## config.mk

```make
export PLATFORM = ihp-sg13g2
export DESIGN_NAME = frame_restore_flat
export DESIGN_NICKNAME = d
export VERILOG_FILES = /design/src/rtl/paint_pkg.sv /design/src/rtl/frame_restore_if.sv /design/src/rtl/frame_restore_rise.sv /design/src/rtl/frame_restore.sv /design/src/flat_wrapper.sv
export SDC_FILE = /design/constraint.sdc
export NUM_CORES = 1
export LEC_CHECK = 0
export BUFFER_PORTS_ARGS = -buffer_cell sg13g2_buf_2
export CAP_MARGIN = 10
export CELL_PAD_IN_SITES_DETAIL_PLACEMENT = 1
export CELL_PAD_IN_SITES_GLOBAL_PLACEMENT = 2
export CORE_ASPECT_RATIO = 1.4
export CORE_MARGIN = 24
export CORE_UTILIZATION = 30
export DETAILED_ROUTE_END_ITERATION = 16
export PLACE_DENSITY = 0.68
export SYNTH_ARGS = -nofsm -noshare
export SYNTH_HDL_FRONTEND = slang
export SYNTH_SLANG_ARGS = --single-unit
```

## constraint.sdc

```tcl
create_clock -name CLOCK_50 -period 1.5 [get_ports CLOCK_50]
set_input_delay 0.075 -clock CLOCK_50 [delete_from_list [all_inputs] [get_ports CLOCK_50]]
set_output_delay 0.075 -clock CLOCK_50 [all_outputs]
set_load 0.01 [all_outputs]
```

## src/rtl/paint_pkg.sv

```systemverilog
// paint_pkg: shared types and screen constants for the paint pipeline.
package paint_pkg;
  localparam int SCREEN_W = 640;
  localparam int SCREEN_H = 480;
  localparam int ROW_ADDR_W = 9;
  localparam int COORD_W = 11;
  typedef enum logic [2:0] {IDLE, FETCH, WAIT, EMIT, DONE} state_t;
  typedef logic [COORD_W-1:0] coord_t;
  typedef logic [ROW_ADDR_W-1:0] row_addr_t;
  typedef logic [SCREEN_W-1:0] row_t;
endpackage

```

## src/rtl/frame_restore_if.sv

```systemverilog
// frame_restore_if: per-pixel (x, y, colour) stream with valid/ready handshake.
//   master drives pix_x, pix_y, pix_color, pix_valid; slave drives pix_ready.
interface frame_restore_if;
  import paint_pkg::*;
  coord_t pix_x;
  coord_t pix_y;
  logic pix_color;
  logic pix_valid;
  logic pix_ready;
  modport master(output pix_x, pix_y, pix_color, pix_valid, input pix_ready);
  modport slave(input pix_x, pix_y, pix_color, pix_valid, output pix_ready);
endinterface

```

## src/rtl/frame_restore_rise.sv

```systemverilog
// rise_detect: registered rising-edge detector for a level input.
//   CLOCK_50, reset_n (async active-low), d level in, rise one-cycle pulse out.
module rise_detect (
  input  logic CLOCK_50,
  input  logic reset_n,
  input  logic d,
  output logic rise
);
  logic prev;
  logic armed;
  // armed stays low until d has been seen low once, so a level held high
  // through reset release is not mistaken for a fresh edge.
  always_ff @(posedge CLOCK_50 or negedge reset_n) begin
    if (!reset_n) begin
      prev <= 1'b0;
      armed <= 1'b0;
    end else begin
      prev <= d;
      armed <= armed | ~d;
    end
  end
  assign rise = d & ~prev & armed;
endmodule

```

## src/rtl/frame_restore.sv

```systemverilog
// frame_restore: streams the saved-frame row RAM out as per-pixel beats.
//   CLOCK_50/reset_n clock and async active-low reset; load_sw start level;
//   read_addr/read_data row RAM read port; pix pixel stream (master);
//   busy restore in progress; done one-cycle pulse after the last beat.
module frame_restore
  import paint_pkg::*;
#(
  parameter int WIDTH = SCREEN_W,
  parameter int HEIGHT = SCREEN_H,
  parameter int ADDR_W = ROW_ADDR_W,
  parameter int RAM_LAT = 1
) (
  input  logic              CLOCK_50,
  input  logic              reset_n,
  input  logic              load_sw,
  output logic [ADDR_W-1:0] read_addr,
  input  logic [WIDTH-1:0]  read_data,
  frame_restore_if.master   pix,
  output logic              busy,
  output logic              done
);
  localparam int XW = $clog2(WIDTH);
  localparam coord_t X_LAST = coord_t'(WIDTH - 1);
  localparam coord_t Y_LAST = coord_t'(HEIGHT - 1);
  localparam logic [1:0] LAT_LAST = 2'(RAM_LAT - 1);
  state_t state, state_n;
  coord_t x, x_n, row, row_n;
  logic [1:0] cnt, cnt_n;
  logic [WIDTH-1:0] row_q;
  logic [ADDR_W-1:0] addr_q;
  logic start, cap;
  rise_detect u_rise (.CLOCK_50(CLOCK_50), .reset_n(reset_n), .d(load_sw), .rise(start));
  always_ff @(posedge CLOCK_50 or negedge reset_n) begin
    if (!reset_n) begin
      state <= IDLE;
      x <= '0;
      row <= '0;
      cnt <= '0;
      row_q <= '0;
      addr_q <= '0;
    end else begin
      state <= state_n;
      x <= x_n;
      row <= row_n;
      cnt <= cnt_n;
      addr_q <= read_addr;
      if (cap) row_q <= read_data;
    end
  end
  always_comb begin
    state_n = state;
    x_n = x;
    row_n = row;
    cnt_n = '0;
    cap = 1'b0;
    case (state)
      IDLE: if (start) begin
        state_n = FETCH;
        row_n = '0;
      end
      FETCH: state_n = WAIT;
      WAIT: begin
        cnt_n = cnt + 2'd1;
        if (cnt == LAT_LAST) begin
          cap = 1'b1;
          x_n = '0;
          state_n = EMIT;
        end
      end
      EMIT: if (pix.pix_ready) begin
        if (x != X_LAST) x_n = x + coord_t'(1);
        else if (row != Y_LAST) begin
          row_n = row + coord_t'(1);
          state_n = FETCH;
        end else state_n = DONE;
      end
      DONE: state_n = IDLE;
      default: state_n = IDLE;
    endcase
  end
  // The address is presented only in FETCH and otherwise held, so each row is read once.
  assign read_addr = (state == FETCH) ? row[ADDR_W-1:0] : addr_q;
  assign pix.pix_valid = state == EMIT;
  assign pix.pix_x = x;
  assign pix.pix_y = row;
  assign pix.pix_color = row_q[x[XW-1:0]];
  assign busy = state inside {FETCH, WAIT, EMIT};
  assign done = state == DONE;
endmodule
```

## src/flat_wrapper.sv

```systemverilog
// flat-port wrapper written by rule: the top's interface ports become plain ports
module frame_restore_flat import paint_pkg::*;
#(
  parameter int WIDTH = SCREEN_W,
  parameter int HEIGHT = SCREEN_H,
  parameter int ADDR_W = ROW_ADDR_W,
  parameter int RAM_LAT = 1
)
  (CLOCK_50, reset_n, load_sw, read_addr, read_data, busy, done, pix_pix_x, pix_pix_y, pix_pix_color, pix_pix_valid, pix_pix_ready);
  frame_restore_if pix_i ();
  input  logic CLOCK_50;
  input  logic reset_n;
  input  logic load_sw;
  output logic [ADDR_W-1:0] read_addr;
  input  logic [WIDTH-1:0] read_data;
  output logic busy;
  output logic done;
  output wire logic [$bits(pix_i.pix_x)-1:0] pix_pix_x;
  output wire logic [$bits(pix_i.pix_y)-1:0] pix_pix_y;
  output wire logic [$bits(pix_i.pix_color)-1:0] pix_pix_color;
  output wire logic [$bits(pix_i.pix_valid)-1:0] pix_pix_valid;
  input wire logic [$bits(pix_i.pix_ready)-1:0] pix_pix_ready;
  assign pix_pix_x = pix_i.pix_x;
  assign pix_pix_y = pix_i.pix_y;
  assign pix_pix_color = pix_i.pix_color;
  assign pix_pix_valid = pix_i.pix_valid;
  assign pix_i.pix_ready = pix_pix_ready;
  frame_restore #(.WIDTH(WIDTH), .HEIGHT(HEIGHT), .ADDR_W(ADDR_W), .RAM_LAT(RAM_LAT)) u_core (.CLOCK_50(CLOCK_50), .reset_n(reset_n), .load_sw(load_sw), .read_addr(read_addr), .read_data(read_data), .pix(pix_i), .busy(busy), .done(done));
endmodule
```

==> results of run 1 <==
==> area by class of cell <==
class                           instances  share of cell area (%)
Multi-Input combinational cell       1207                    25.9
Timing Repair Buffer                 1975                    28.5
Clock buffer                          113                    6.07
Sequential cell                       678                    39.4
Antenna cell                            3                  0.0193
Inverter                               17                   0.123
Clock inverter                          1                 0.00860
==> layout by cell type, fill, tap and decap left out, types with 3 or more instances in the layout <==
cell	n
sg13g2_and2_1	16
sg13g2_antennanp	3
sg13g2_nor4_1	5
sg13g2_buf_8	87
sg13g2_a21o_1	5
sg13g2_nand4_1	8
sg13g2_a21oi_2	5
sg13g2_inv_2	4
sg13g2_nand2b_1	19
sg13g2_nor3_1	24
sg13g2_buf_4	59
sg13g2_nor3_2	3
sg13g2_a22oi_1	18
sg13g2_buf_16	129
sg13g2_buf_1	387
sg13g2_nor2_1	31
sg13g2_nand3b_1	8
sg13g2_and2_2	3
sg13g2_or2_1	9
sg13g2_o21ai_1	74
sg13g2_mux2_1	678
sg13g2_dfrbpq_1	671
sg13g2_dfrbpq_2	7
sg13g2_nand2_1	48
sg13g2_nand3_1	21
sg13g2_nor4_2	7
sg13g2_dlygate4sd3_1	641
sg13g2_a21oi_1	32
sg13g2_buf_2	785
sg13g2_nor2b_1	14
sg13g2_a221oi_1	7
sg13g2_mux4_1	158
sg13g2_inv_1	13
==> per-layer routing <==
layer,global-route usage [%],vias up,share of wire [%]
Metal2,26.8,12700,56
Metal5,0,-,0.0093
Metal3,15.6,533,41
Metal1,-,12300,-
Metal4,0.564,4,3.2
==> power groups by stage <==
stage	Sequential, W	Clock, W	Combinational, W
floorplan	0.0252	0	0.00609
global placement	0.0254	0	0.0108
detailed placement	0.0254	0	0.0109
CTS	0.0252	0.0167	0.0123
global route	0.0253	0.0175	0.0130
finish	0.0252	0.0166	0.0122
==> synthesized netlist by cell type (2+ instances only) <==
master	instances	share of area, %
sg13g2_buf_4	21	0.54
sg13g2_nand2_2	2	0.038
sg13g2_nand2b_1	21	0.34
sg13g2_mux4_1	158	11
sg13g2_nor3_1	26	0.42
sg13g2_and3_1	2	0.045
sg13g2_or4_1	2	0.051
sg13g2_o21ai_1	74	1.2
sg13g2_dfrbpq_1	678	58
sg13g2_a22oi_1	18	0.34
sg13g2_xnor2_1	2	0.051
sg13g2_nand4_1	8	0.15
sg13g2_nand3_1	21	0.34
sg13g2_and2_1	18	0.29
sg13g2_a221oi_1	7	0.18
sg13g2_inv_1	14	0.13
sg13g2_nand3b_1	8	0.18
sg13g2_nor2b_1	14	0.22
sg13g2_buf_8	10	0.42
sg13g2_a21oi_1	37	0.59
sg13g2_mux2_1	678	22
sg13g2_buf_2	106	1.7
sg13g2_inv_2	2	0.026
sg13g2_and4_1	2	0.051
sg13g2_nor4_1	12	0.23
sg13g2_or2_1	9	0.14
sg13g2_buf_1	33	0.42
sg13g2_a21o_1	5	0.11
sg13g2_nor2_1	31	0.40
sg13g2_nand2_1	48	0.61
==> flip-flops by register name (all words and copies together) (netlist names) <==
register / cells
u_core.u_rise.prev: 1
u_core.addr_q: 9
u_core.pix.pix_x: 11
u_core.pix.pix_y: 11
u_core.u_rise.armed: 1
u_core.cnt: 2
u_core.state: 3
u_core.row_q: 640
==> logic make-up after synthesis <==
| family | count (synthesis) | share of synthesized area [%] |
|---|---|---|
| mux | 836 | 32.2 |
| flops | 678 | 58.5 |
| simple gates | 227 | 3.57 |
| buf+inv | 187 | 3.24 |
| compound gates | 142 | 2.43 |
| xor+xnor | 2 | 0.0511 |
==> worst min path at each step <==
stage	from	endpoint	slack [ns]	cells after the start
after detailed placement	load_sw	u_core.u_rise.prev$_DFF_PN0_	0.19	1
after floorplan	load_sw	u_core.u_rise.prev$_DFF_PN0_	0.11	0
after CTS	pix_pix_ready	u_core.state[2]$_DFFE_PN0P_	0.06	5
final	reset_n	u_core.row_q[483]$_DFFE_PN0P_	0.17	2
after global routing	reset_n	u_core.row_q[225]$_DFFE_PN0P_	0.08	2
after global placement	load_sw	u_core.u_rise.prev$_DFF_PN0_	0.18	1
==> worst max-delay path, cell delays in order (launching register included) <==
cell	delay, ns
sg13g2_dfrbpq_2	0.22
sg13g2_buf_1	0.08
sg13g2_buf_2	0.09
sg13g2_buf_8	0.09
sg13g2_buf_8	0.09
sg13g2_mux4_1	0.25
sg13g2_mux2_1	0.13
sg13g2_nand2_1	0.04
sg13g2_o21ai_1	0.13
sg13g2_mux2_1	0.16
sg13g2_a221oi_1	0.15
sg13g2_or4_1	0.15
sg13g2_nand3_1	0.19
sg13g2_buf_2	0.14
==> stage by stage <==
stage	instance area, µm²	setup WS (ns)	total power [W]
after floorplan	56900	-0.0174	0.0313
after global placement	68000	-0.789	0.0362
after detailed placement	68000	-0.761	0.0363
after CTS	84000	-1.02	0.0543
after global routing	84400	-1.17	0.0558
final	84400	-0.860	0.0540
==> repair_timing <==
item                                    CTS  global route
hold buffers                            641             0
resized for setup                        46            50
hold endpoints to repair                643             0
endpoints found under the setup margin  614           323
setup buffers                            14            11
cloned                                    0             0
pin swaps                                18            12
==> reports/results.md, run 1 <==
| Item | Reported |
|---|---|
| Run status | complete, but fails checks |
| Violated checks | max-fanout violations, negative setup slack |
| Final #Nets | 4,625 |
| Critical path launch point | u_core.pix.pix_x[0]$_DFFE_PN0P_ |
| Endpoint arrival time on the critical path | 2.28 ns |
| Initial antenna violation count | 5 |
| Full die area | 234,000 µm² |
| Storage element area | 33,200 µm² |
| Routed length on Metal3 | 79.3 mm |
| Leakage | 6970 nW |
| Data required time at the worst endpoint | 1.42 ns |
| Worst-path clk slew | 0.03 ns |
| Setup TNS after final layout | -8.14 ns |
| Global-route wire length before repair | 267 mm |
| Setup repair after global routing missed its margin | true |
| Final std cells w/o fill | 3,994 |
| YS warnings | 1 |
| Syn nets | 2,716 |
| Remaining antenna violation count after routing | 0 |
| Detailed-route vias per instance | 6.38 |
| Cell internal power dissipation | 0.0429 W |
| Number of top-level pins | 679 |
| Worst reg2reg path depth | 14 |
| Kind of start point of the critical path | flop |
| Fraction of final layout cells with drive strength greater than 1 | 27.4% |
| Count of filler cells inserted in the layout | 11,400 |
| Largest fanout of any net on the critical path | 8 |
| Most frequently used flop master after synthesis | sg13g2_dfrbpq_1 |
| Number of core rows | 135 |
| Slew at the pin closest to its max-slew limit | 0.368 ns |
| Critical R2R Launch | u_core.pix.pix_x[2]$_DFFE_PN0P_ |
| Final worst slack | -0.860 ns |
| DR iter-0 viols | 1,627 |
| Starting Density | 30.3% |
| TritonCTS clock tree | built |
| Amount of wire on Metal4 after detailed routing | 6.08 mm |
| Instance count after placement with tap cells included | 3,211 |
| Yosys cell types | 35 |
| Setup slack on the worst flop-to-flop path | -0.39 ns |
| H-tree depth | 4 |
| Routed vias | 25,500 |
| Hold crit path type | in -> async |
| Core region area | 188,000 µm² |
| Total count of hold-check failures in the final report | 0 |
| Die extent in x | 416 µm |
| Pin count of the biggest net entering global routing | 17 |
| Clock Tree Root | sg13g2_buf_16 |
| VDD IR max | 14.0 mV |
| Total net switching power | 0.0111 W |
| Fraction of power spent switching nets | 20.5% |
| Slew margin rel. | 85.3% |
| Syn Std Cell Area | 56,800 µm² |
| Gp weighted congestion | 0.608 |
| Sequential-to-total area share from yosys stat | 58.5% |
| GRT overflow | 0 |
| Skew-Pair Late Insertion Delay | 0.36 ns |
| Max-slew violation total from the final report | 0 |
| DRT Wirelength | 193 mm |
| Comb power frac | 22.5% |
| Worst r2r dst | u_core.pix.pix_y[2]$_DFFE_PN0P_ |
| Fin Clk Skew | 0.0184 ns |
| # Max-Cap Violations | 0 |
| Overall fraction of global-route tracks in use | 10.5% |
| Post-DP HPWL | 143 mm |
| Routed wire per std cell | 48.2 µm |
| Maximum count of clock buffers along a single path | 3 |
| Number of register bits inferred by synthesis | 678 |
| Wl on Metal2 | 107 mm |
| Worst Setup Path Type | reg -> out |
| Pins over their fanout limit | 1 |
| Relative contribution of the clock network to total power | 30.8% |
| Syn Area/Cell | 27.4 µm² |
| Hold Slack | 0.169 ns |
| Area delta synth->final | 48.6% |
| Number of detailed-route iterations in the first pass | 5 |
| Cell area power density | 640 nW/µm² |
| Setup-violating endpoint count in the final report | 26 |
| Die H | 563 µm |
| End of the critical path | pix_pix_color |
| Sink count of the clock tree | 678 |
| Combined area of the multi-input logic cells | 21,900 µm² |
| Number of standard cells after synthesis | 2,072 |
| Via count of the first global-routing pass | 28,300 |
| Sequential group share of total power | 46.7% |
| Top achievable clock speed | 424 MHz |
| Inserted tap cell count | 0 |
| Kind of end point of the critical path | output port |
| Time the final worst path needs with I/O delays and setup | 2.36 ns |
| Total DRC errors in the routed layout | 0 |
| Share of the clock period used by the worst path | 157% |
| Number of port buffers | 678 |
| Post-layout util | 45.0% |
| TritonCTS buffer count | 102 |
No activity file was read; power rests on OpenSTA's default activity.
==> run 2: changes to the inputs <==
Settings changed: SYNTH_HIERARCHICAL set to 1.
==> run 2 against run 1 <==
The run still ends with max-fanout violations, negative setup slack unresolved. Sequential share of layout area rose by 0.12 points. First-iteration DRC count shrank 11%. Clock power is essentially flat. Clock-buffer cell count stayed put. Routed wire length up 0.85%. Sequential cell count unchanged. Clock skew increased by 0.010 ns. Die area barely moved. Combinational power rose by 120%. Register-to-register slack hardly changed. Critical endpoint unchanged. Highest routed layer is now Metal4.
==> reports/results.md, run 2 <==
| Item | Reported | vs previous |
|---|---|---|
| Gp weighted congestion | 0.611 | +0.51% |
| Max FFs per register | 640 | unchanged |
| Setup TNS after final layout | -9.13 ns | -0.983 ns |
| Inserted tap cell count | 0 | unchanged |
| Remaining antenna violation count after routing | 0 | unchanged |
| Slew at the pin closest to its max-slew limit | 0.402 ns | +0.0345 ns |
| Instance count after placement with tap cells included | 3,251 | +1.2% |
| Endpoint arrival time on the critical path | 2.43 ns | +0.15 ns |
| Fin Clk Skew | 0.0285 ns | +0.0102 ns |
| Amount of wire on Metal4 after detailed routing | 4.41 mm | -27% |
| Top achievable clock speed | 400 MHz | -5.7% |
| Pin count of the biggest net entering global routing | 17 | unchanged |
| VDD IR max | 14.8 mV | +5.6% |
| Starting Density | 30.3% | about the same |
| Yosys cell types | 39 | +11% |
| Die extent in x | 416 µm | about the same |
| Initial antenna violation count | 4 | -1 |
| Syn nets | 2,722 | +0.22% |
| Top cells by count, synth | sg13g2_mux2_1 (688), sg13g2_dfrbpq_1 (678), sg13g2_mux4_1 (142) |  |
| H-tree depth | 4 | unchanged |
| Skew-Pair Late Insertion Delay | 0.38 ns | +0.02 ns |
| Max-slew violation total from the final report | 0 | unchanged |
| Die H | 563 µm | about the same |
| Number of core rows | 135 | unchanged |
| Most frequent cells in the layout | sg13g2_buf_2 (783), sg13g2_mux2_1 (688), sg13g2_dfrbpq_1 (673) |  |
| Data required time at the worst endpoint | 1.42 ns | about the same |
| GRT overflow | 0 | unchanged |
| Count of filler cells inserted in the layout | 11,500 | +0.41% |
| Routed vias | 25,400 | -0.55% |
| Top cell type by total area after synthesis | sg13g2_dfrbpq_1 |  |
| Hold Slack | 0.207 ns | +0.0376 ns |
| Most common cell after layout, fill and taps aside | sg13g2_buf_2 |  |
| Number of top-level pins | 679 | unchanged |
| Overall fraction of global-route tracks in use | 10.5% | +0.056 points |
| Total DRC errors in the routed layout | 0 | unchanged |
| Syn Std Cell Area | 56,800 µm² | about the same |
| Wl on Metal2 | 107 mm | -0.16% |
| Hold crit path type | in -> reg |  |
| Sink count of the clock tree | 678 | unchanged |
| Setup repair after global routing missed its margin | true |  |
| Global-route wire length before repair | 267 mm | +0.29% |
| Run status | complete, but fails checks |  |
| Worst-path clk slew | 0.03 ns | about the same |
| Core region area | 188,000 µm² | unchanged |
| Routed wire per std cell | 48.1 µm | -0.37% |
| Power after layout | 0.0848 W | +57% |
| Syn Area/Cell | 27.3 µm² | -0.31% |
| Violated checks | max-fanout violations, negative setup slack |  |
| Number of register bits inferred by synthesis | 678 | unchanged |
| TritonCTS buffer count | 102 | unchanged |
| Final std cells w/o fill | 4,043 | +1.2% |
| Most frequent cell after synthesis | sg13g2_mux2_1 |  |
| Routed length on Metal3 | 82.8 mm | +4.4% |
| Number of port buffers | 678 | unchanged |
| Setup-violating endpoint count in the final report | 26 | unchanged |
| Top area cells in the synthesized netlist | sg13g2_dfrbpq_1 (58%), sg13g2_mux2_1 (22%), sg13g2_mux4_1 (9.5%) |  |
| Kind of end point of the critical path | output port |  |
| DR iter-0 viols | 1,443 | -11% |
| Total count of hold-check failures in the final report | 0 | unchanged |
| Clock Tree Root | sg13g2_buf_16 |  |
| Largest fanout of any net on the critical path | 8 | unchanged |
| Area delta synth->final | 48.1% |  |
| Detailed-route vias per instance | 6.27 | -1.8% |
| # Max-Cap Violations | 0 | unchanged |
| Via count of the first global-routing pass | 28,400 | +0.28% |
| Maximum count of clock buffers along a single path | 3 | unchanged |
| Slew margin rel. | 84.0% | -1.4 points |
| Storage element area | 33,200 µm² | about the same |
| Final worst slack | -1.00 ns | -0.143 ns |
| Number of detailed-route iterations in the first pass | 5 | unchanged |
| Share of the clock period used by the worst path | 167% | +9.6 points |
| Leakage | 6970 nW | about the same |
| Full die area | 234,000 µm² | about the same |
| Sequential-to-total area share from yosys stat | 58.5% | about the same |
| Pins over their fanout limit | 1 | unchanged |
| Post-synth top area share | 58.5% | about the same |
| YS warnings | 5 | +4 |
| DRT Wirelength | 194 mm | +0.85% |
| TritonCTS clock tree | built |  |
| Kind of start point of the critical path | flop |  |
| Final #Nets | 4,675 | +1.1% |
| Time the final worst path needs with I/O delays and setup | 2.50 ns | +0.143 ns |
| Combined area of the multi-input logic cells | 21,800 µm² | -0.40% |
| Number of standard cells after synthesis | 2,078 | +0.29% |
| Most frequently used flop master after synthesis | sg13g2_dfrbpq_1 |  |
| Post-DP HPWL | 144 mm | +1.4% |
| Worst Setup Path Type | reg -> out |  |
| Register bank with the most flops | u_core/row_q |  |
| Cell area power density | 1010 nW/µm² | +57% |
| Fraction of final layout cells with drive strength greater than 1 | 26.5% | -0.98 points |
run 2: area by class of cell:
cell class / instances / area share [%]
antenna: 2 / 0.0129
clock buffer: 113 / 6.09
clock inverter: 1 / 0.00862
inverter: 18 / 0.136
multi-input combinational: 1222 / 25.9
sequential: 678 / 39.5
timing repair buffer: 2009 / 28.4
run 2: where the power goes:
part	switching, W	internal (W)
Combinational	0.0103	0.0171
Clock	0.00575	0.0109
Sequential	0.00355	0.0371
run 2: logic make-up after synthesis:
| logic type | Yosys count | synth area share (%) |
|---|---|---|
| mux | 830 | 31.5 |
| flops | 678 | 58.5 |
| simple gates | 264 | 4.14 |
| buf+inv | 178 | 3.28 |
| compound gates | 109 | 2.12 |
| xor+xnor | 19 | 0.486 |
run 2: routing by layer:
metal | share of wire, % | vias to the layer above | global-route usage [%]
Metal1 | - | 12400 | -
Metal2 | 55 | 12600 | 26.7
Metal3 | 43 | 404 | 16.0
Metal4 | 2.3 | 0 | 0.374
Metal5 | 0 | - | 0
run 2: worst paths after layout:
| check | slack (ns) | start | to | depth (start not counted) |
|---|---|---|---|---|
| worst max-delay path | -1.00 | u_core/pix.pix_x[2]$_DFFE_PN0P_ | pix_pix_color | 12 |
| worst min-delay path | 0.21 | pix_pix_ready | u_core/state[0]$_DFFE_PN0P_ | 6 |
| worst max register to register | -0.39 | u_core/pix.pix_x[0]$_DFFE_PN0P_ | u_core/pix.pix_y[4]$_DFFE_PN0P_ | 14 |
| worst min register to register | 0.30 | u_core/u_rise/armed$_DFF_PN0_ | u_core/u_rise/armed$_DFF_PN0_ | 1 |
| max in group asynchronous | 0.33 | reset_n | u_core/state[2]$_DFFE_PN0P_ | 5 |
| min in group asynchronous | 0.35 | reset_n | u_core/row_q[286]$_DFFE_PN0P_ | 2 |
run 2: through the flow:
step                      area [µm²]  utilization (%)  worst slack (ns)
after floorplan                56800                -            0.0101
after global placement         67800             36.1             -1.01
after detailed placement       67800             36.1            -0.973
after CTS                      83800             44.7             -1.16
after global routing           84100             44.8             -1.31
final                          84100             44.8             -1.00
run 2: worst max-delay path, stage by stage (launching register included):
cell and delay [ns]:
sg13g2_dfrbpq_2 0.23, sg13g2_buf_8 0.10, sg13g2_buf_8 0.09, sg13g2_buf_1 0.21
sg13g2_buf_1 0.16, sg13g2_mux4_1 0.15, sg13g2_a22oi_1 0.10, sg13g2_a21oi_1 0.16
sg13g2_a21oi_1 0.10, sg13g2_nand4_1 0.21, sg13g2_a221oi_1 0.21, sg13g2_o21ai_1 0.19
sg13g2_buf_2 0.14
run 2: what timing repair did:
item,in CTS,in global routing
endpoints found under the setup margin,143,293
setup buffers,14,21
pin swaps,7,9
hold buffers,642,0
endpoints found under the hold margin,645,0
resized for setup,62,27
==> run 3: changes to the inputs <==
==> constraint.sdc (replaced) <==
create_clock -name CLOCK_50 -period 1.5 [get_ports CLOCK_50]
set_input_delay 0.075 -clock CLOCK_50 [delete_from_list [all_inputs] [get_ports CLOCK_50]]
set_output_delay 0.075 -clock CLOCK_50 [all_outputs]
set_load 0.1 [all_outputs]
==> run 3 against run 2 <==
The flow still finishes with violations (max-fanout violations, negative setup slack). Power grew 2.9%. Sequential cell count unchanged. Clock skew shrank 0.0068 ns. Clock power barely moved. Non-clock buffer count up 134. Critical endpoint unchanged.
==> reports/results.md, run 3 (synthesis gave the netlist of run 2 again) <==
| Item | Reported | vs previous |
|---|---|---|
| Run status | complete, but fails checks |  |
| Violated checks | max-fanout violations, negative setup slack |  |
| Data required time at the worst endpoint | 1.42 ns | about the same |
| Detailed-route vias per instance | 6.22 | -0.88% |
| Number of top-level pins | 679 | unchanged |
| Max-slew violation total from the final report | 0 | unchanged |
| Final #Nets | 4,809 | +2.9% |
| Gp weighted congestion | 0.626 | +2.3% |
| Number of core rows | 135 | unchanged |
| Sink count of the clock tree | 678 | unchanged |
| Worst Setup Path Type | reg -> out |  |
| Fin Clk Skew | 0.0218 ns | -0.00679 ns |
| Maximum count of clock buffers along a single path | 3 | unchanged |
| Number of port buffers | 678 | unchanged |
| Post-layout util | 45.8% | +0.92 points |
| Via count of the first global-routing pass | 28,800 | +1.5% |
| Instance count after placement with tap cells included | 3,379 | +3.9% |
| Total count of hold-check failures in the final report | 0 | unchanged |
| Setup repair after global routing missed its margin | true |  |
| Post-DP HPWL | 145 mm | +0.47% |
| DR iter-0 viols | 1,498 | +3.8% |
| Pins over their fanout limit | 1 | unchanged |
| Fraction of final layout cells with drive strength greater than 1 | 26.8% | +0.35 points |
| Die extent in x | 416 µm | unchanged |
| Max FFs per register | 640 | unchanged |
| Amount of wire on Metal4 after detailed routing | 4.56 mm | +3.2% |
| DRT Wirelength | 195 mm | +0.49% |
| Global-route wire length before repair | 270 mm | +1.1% |
| Leakage | 6870 nW | -1.5% |
| Top achievable clock speed | 376 MHz | -6.0% |
| Most frequent cells in the layout | sg13g2_buf_2 (786), sg13g2_mux2_1 (688), sg13g2_dfrbpq_1 (665) |  |
| Setup-violating endpoint count in the final report | 26 | unchanged |
| Area delta synth->final | 51.2% |  |
| Pin count of the biggest net entering global routing | 17 | unchanged |
| Starting Density | 30.3% | unchanged |
| VDD IR max | 9.58 mV | -35% |
| Kind of end point of the critical path | output port |  |
| Time the final worst path needs with I/O delays and setup | 2.66 ns | +0.159 ns |
| Die H | 563 µm | unchanged |
| Clock Tree Root | sg13g2_buf_16 |  |
| Overall fraction of global-route tracks in use | 10.6% | +0.068 points |
| Number of detailed-route iterations in the first pass | 5 | unchanged |
| Core region area | 188,000 µm² | unchanged |
| TritonCTS clock tree | built |  |
| Largest fanout of any net on the critical path | 7 | -1 |
| Cell area power density | 1020 nW/µm² | +0.82% |
| Endpoint arrival time on the critical path | 2.59 ns | +0.16 ns |
| Register bank with the most flops | u_core/row_q |  |
| Most common cell after layout, fill and taps aside | sg13g2_buf_2 |  |
| Wl on Metal2 | 108 mm | +1.0% |
| # Max-Cap Violations | 0 | unchanged |
| Remaining antenna violation count after routing | 0 | unchanged |
| Inserted tap cell count | 0 | unchanged |
| Routed length on Metal3 | 82.5 mm | -0.40% |
| TritonCTS buffer count | 102 | unchanged |
| Full die area | 234,000 µm² | unchanged |
| Final worst slack | -1.16 ns | -0.159 ns |
| Routed vias | 26,000 | +2.4% |
| Final std cells w/o fill | 4,176 | +3.3% |
| Skew-Pair Late Insertion Delay | 0.37 ns | about the same |
| Slew at the pin closest to its max-slew limit | 0.333 ns | -0.0695 ns |
| Initial antenna violation count | 5 | +1 |
| Slew margin rel. | 86.7% | +2.8 points |
| H-tree depth | 4 | unchanged |
| Worst-path clk slew | 0.03 ns | about the same |
| Kind of start point of the critical path | flop |  |
| Total DRC errors in the routed layout | 0 | unchanged |
| Share of the clock period used by the worst path | 177% | +11 points |
| Placement Setup Slack | -1.15 ns | -0.173 ns |
| Setup TNS after final layout | -9.01 ns | +0.116 ns |
| Routed wire per std cell | 46.8 µm | -2.7% |
| GRT overflow | 0 | unchanged |
| Hold crit path type | in -> reg |  |
-- run 3: changes by cell type in the layout (fill, tap and decap cells not counted), sizes merged --
cell         before   now
dlygate4sd3     642   641
antennanp         2     1
buf            1480  1615
-- run 3: critical path: stages (launching register included) --
cell and delay, ns:
sg13g2_dfrbpq_2 0.21, sg13g2_buf_16 0.09, sg13g2_buf_1 0.08, sg13g2_buf_1 0.09, sg13g2_buf_8 0.09, sg13g2_buf_2 0.19
sg13g2_mux4_1 0.23, sg13g2_mux4_1 0.18, sg13g2_a22oi_1 0.09, sg13g2_nand3_1 0.08, sg13g2_buf_4 0.10, sg13g2_nand4_1 0.12
sg13g2_a21oi_2 0.11, sg13g2_o21ai_1 0.08, sg13g2_o21ai_1 0.23, sg13g2_buf_4 0.17, sg13g2_buf_16 0.09
-- run 3: power by group --
group | switching (W) | internal (W)
Sequential | 0.00357 | 0.0371
Combinational | 0.0116 | 0.0182
Clock | 0.00580 | 0.0109
-- run 3: path summary, 6_finish.rpt --
path,cells past startpoint,startpoint,endpoint,slack (ns)
max reg2reg,16,u_core/pix.pix_x[1]$_DFFE_PN0P_,u_core/pix.pix_y[4]$_DFFE_PN0P_,-0.46
min,3,read_data[472],u_core/row_q[472]$_DFFE_PN0P_,0.26
max in group asynchronous,4,reset_n,u_core/row_q[133]$_DFFE_PN0P_,0.71
min reg2reg,1,u_core/u_rise/armed$_DFF_PN0_,u_core/u_rise/armed$_DFF_PN0_,0.30
min in group asynchronous,2,reset_n,u_core/row_q[96]$_DFFE_PN0P_,0.31
max,16,u_core/pix.pix_x[2]$_DFFE_PN0P_,pix_pix_color,-1.16
-- run 3: layer usage --
| layer | share of wire, % | global-route usage [%] | vias up |
|---|---|---|---|
| Metal5 | 0.015 | 0 | - |
| Metal4 | 2.3 | 0.404 | 4 |
| Metal3 | 42 | 16.0 | 445 |
| Metal2 | 55 | 27.0 | 12900 |
| Metal1 | - | - | 12600 |
-- run 3: repair_timing --
item,in CTS,in global routing
setup endpoints to repair,284,120
hold buffers,641,0
setup buffers,18,26
hold endpoints to repair,642,0
pin swaps,15,16
gates resized for setup,63,46
-- run 3: area by class of cell --
| class | instances | area, µm² |
|---|---|---|
| Fill cell | 11500 | 102000 |
| Sequential cell | 678 | 33200 |
| Timing Repair Buffer | 2143 | 25500 |
| Multi-Input combinational cell | 1222 | 21900 |
| Clock buffer | 113 | 5130 |
| Inverter | 18 | 105 |
| Clock inverter | 1 | 7.26 |
| Antenna cell | 1 | 5.44 |
-- run 3: through the flow --
step / hold WS (ns) / total power (W) / cell area (µm²)
after CTS: 0.0745 / 0.0865 / 85400
after floorplan: 0.107 / 0.0578 / 57300
after global placement: 0.198 / 0.0672 / 69200
final: 0.256 / 0.0873 / 85900
after global routing: 0.109 / 0.0905 / 85900
after detailed placement: 0.199 / 0.0682 / 69200
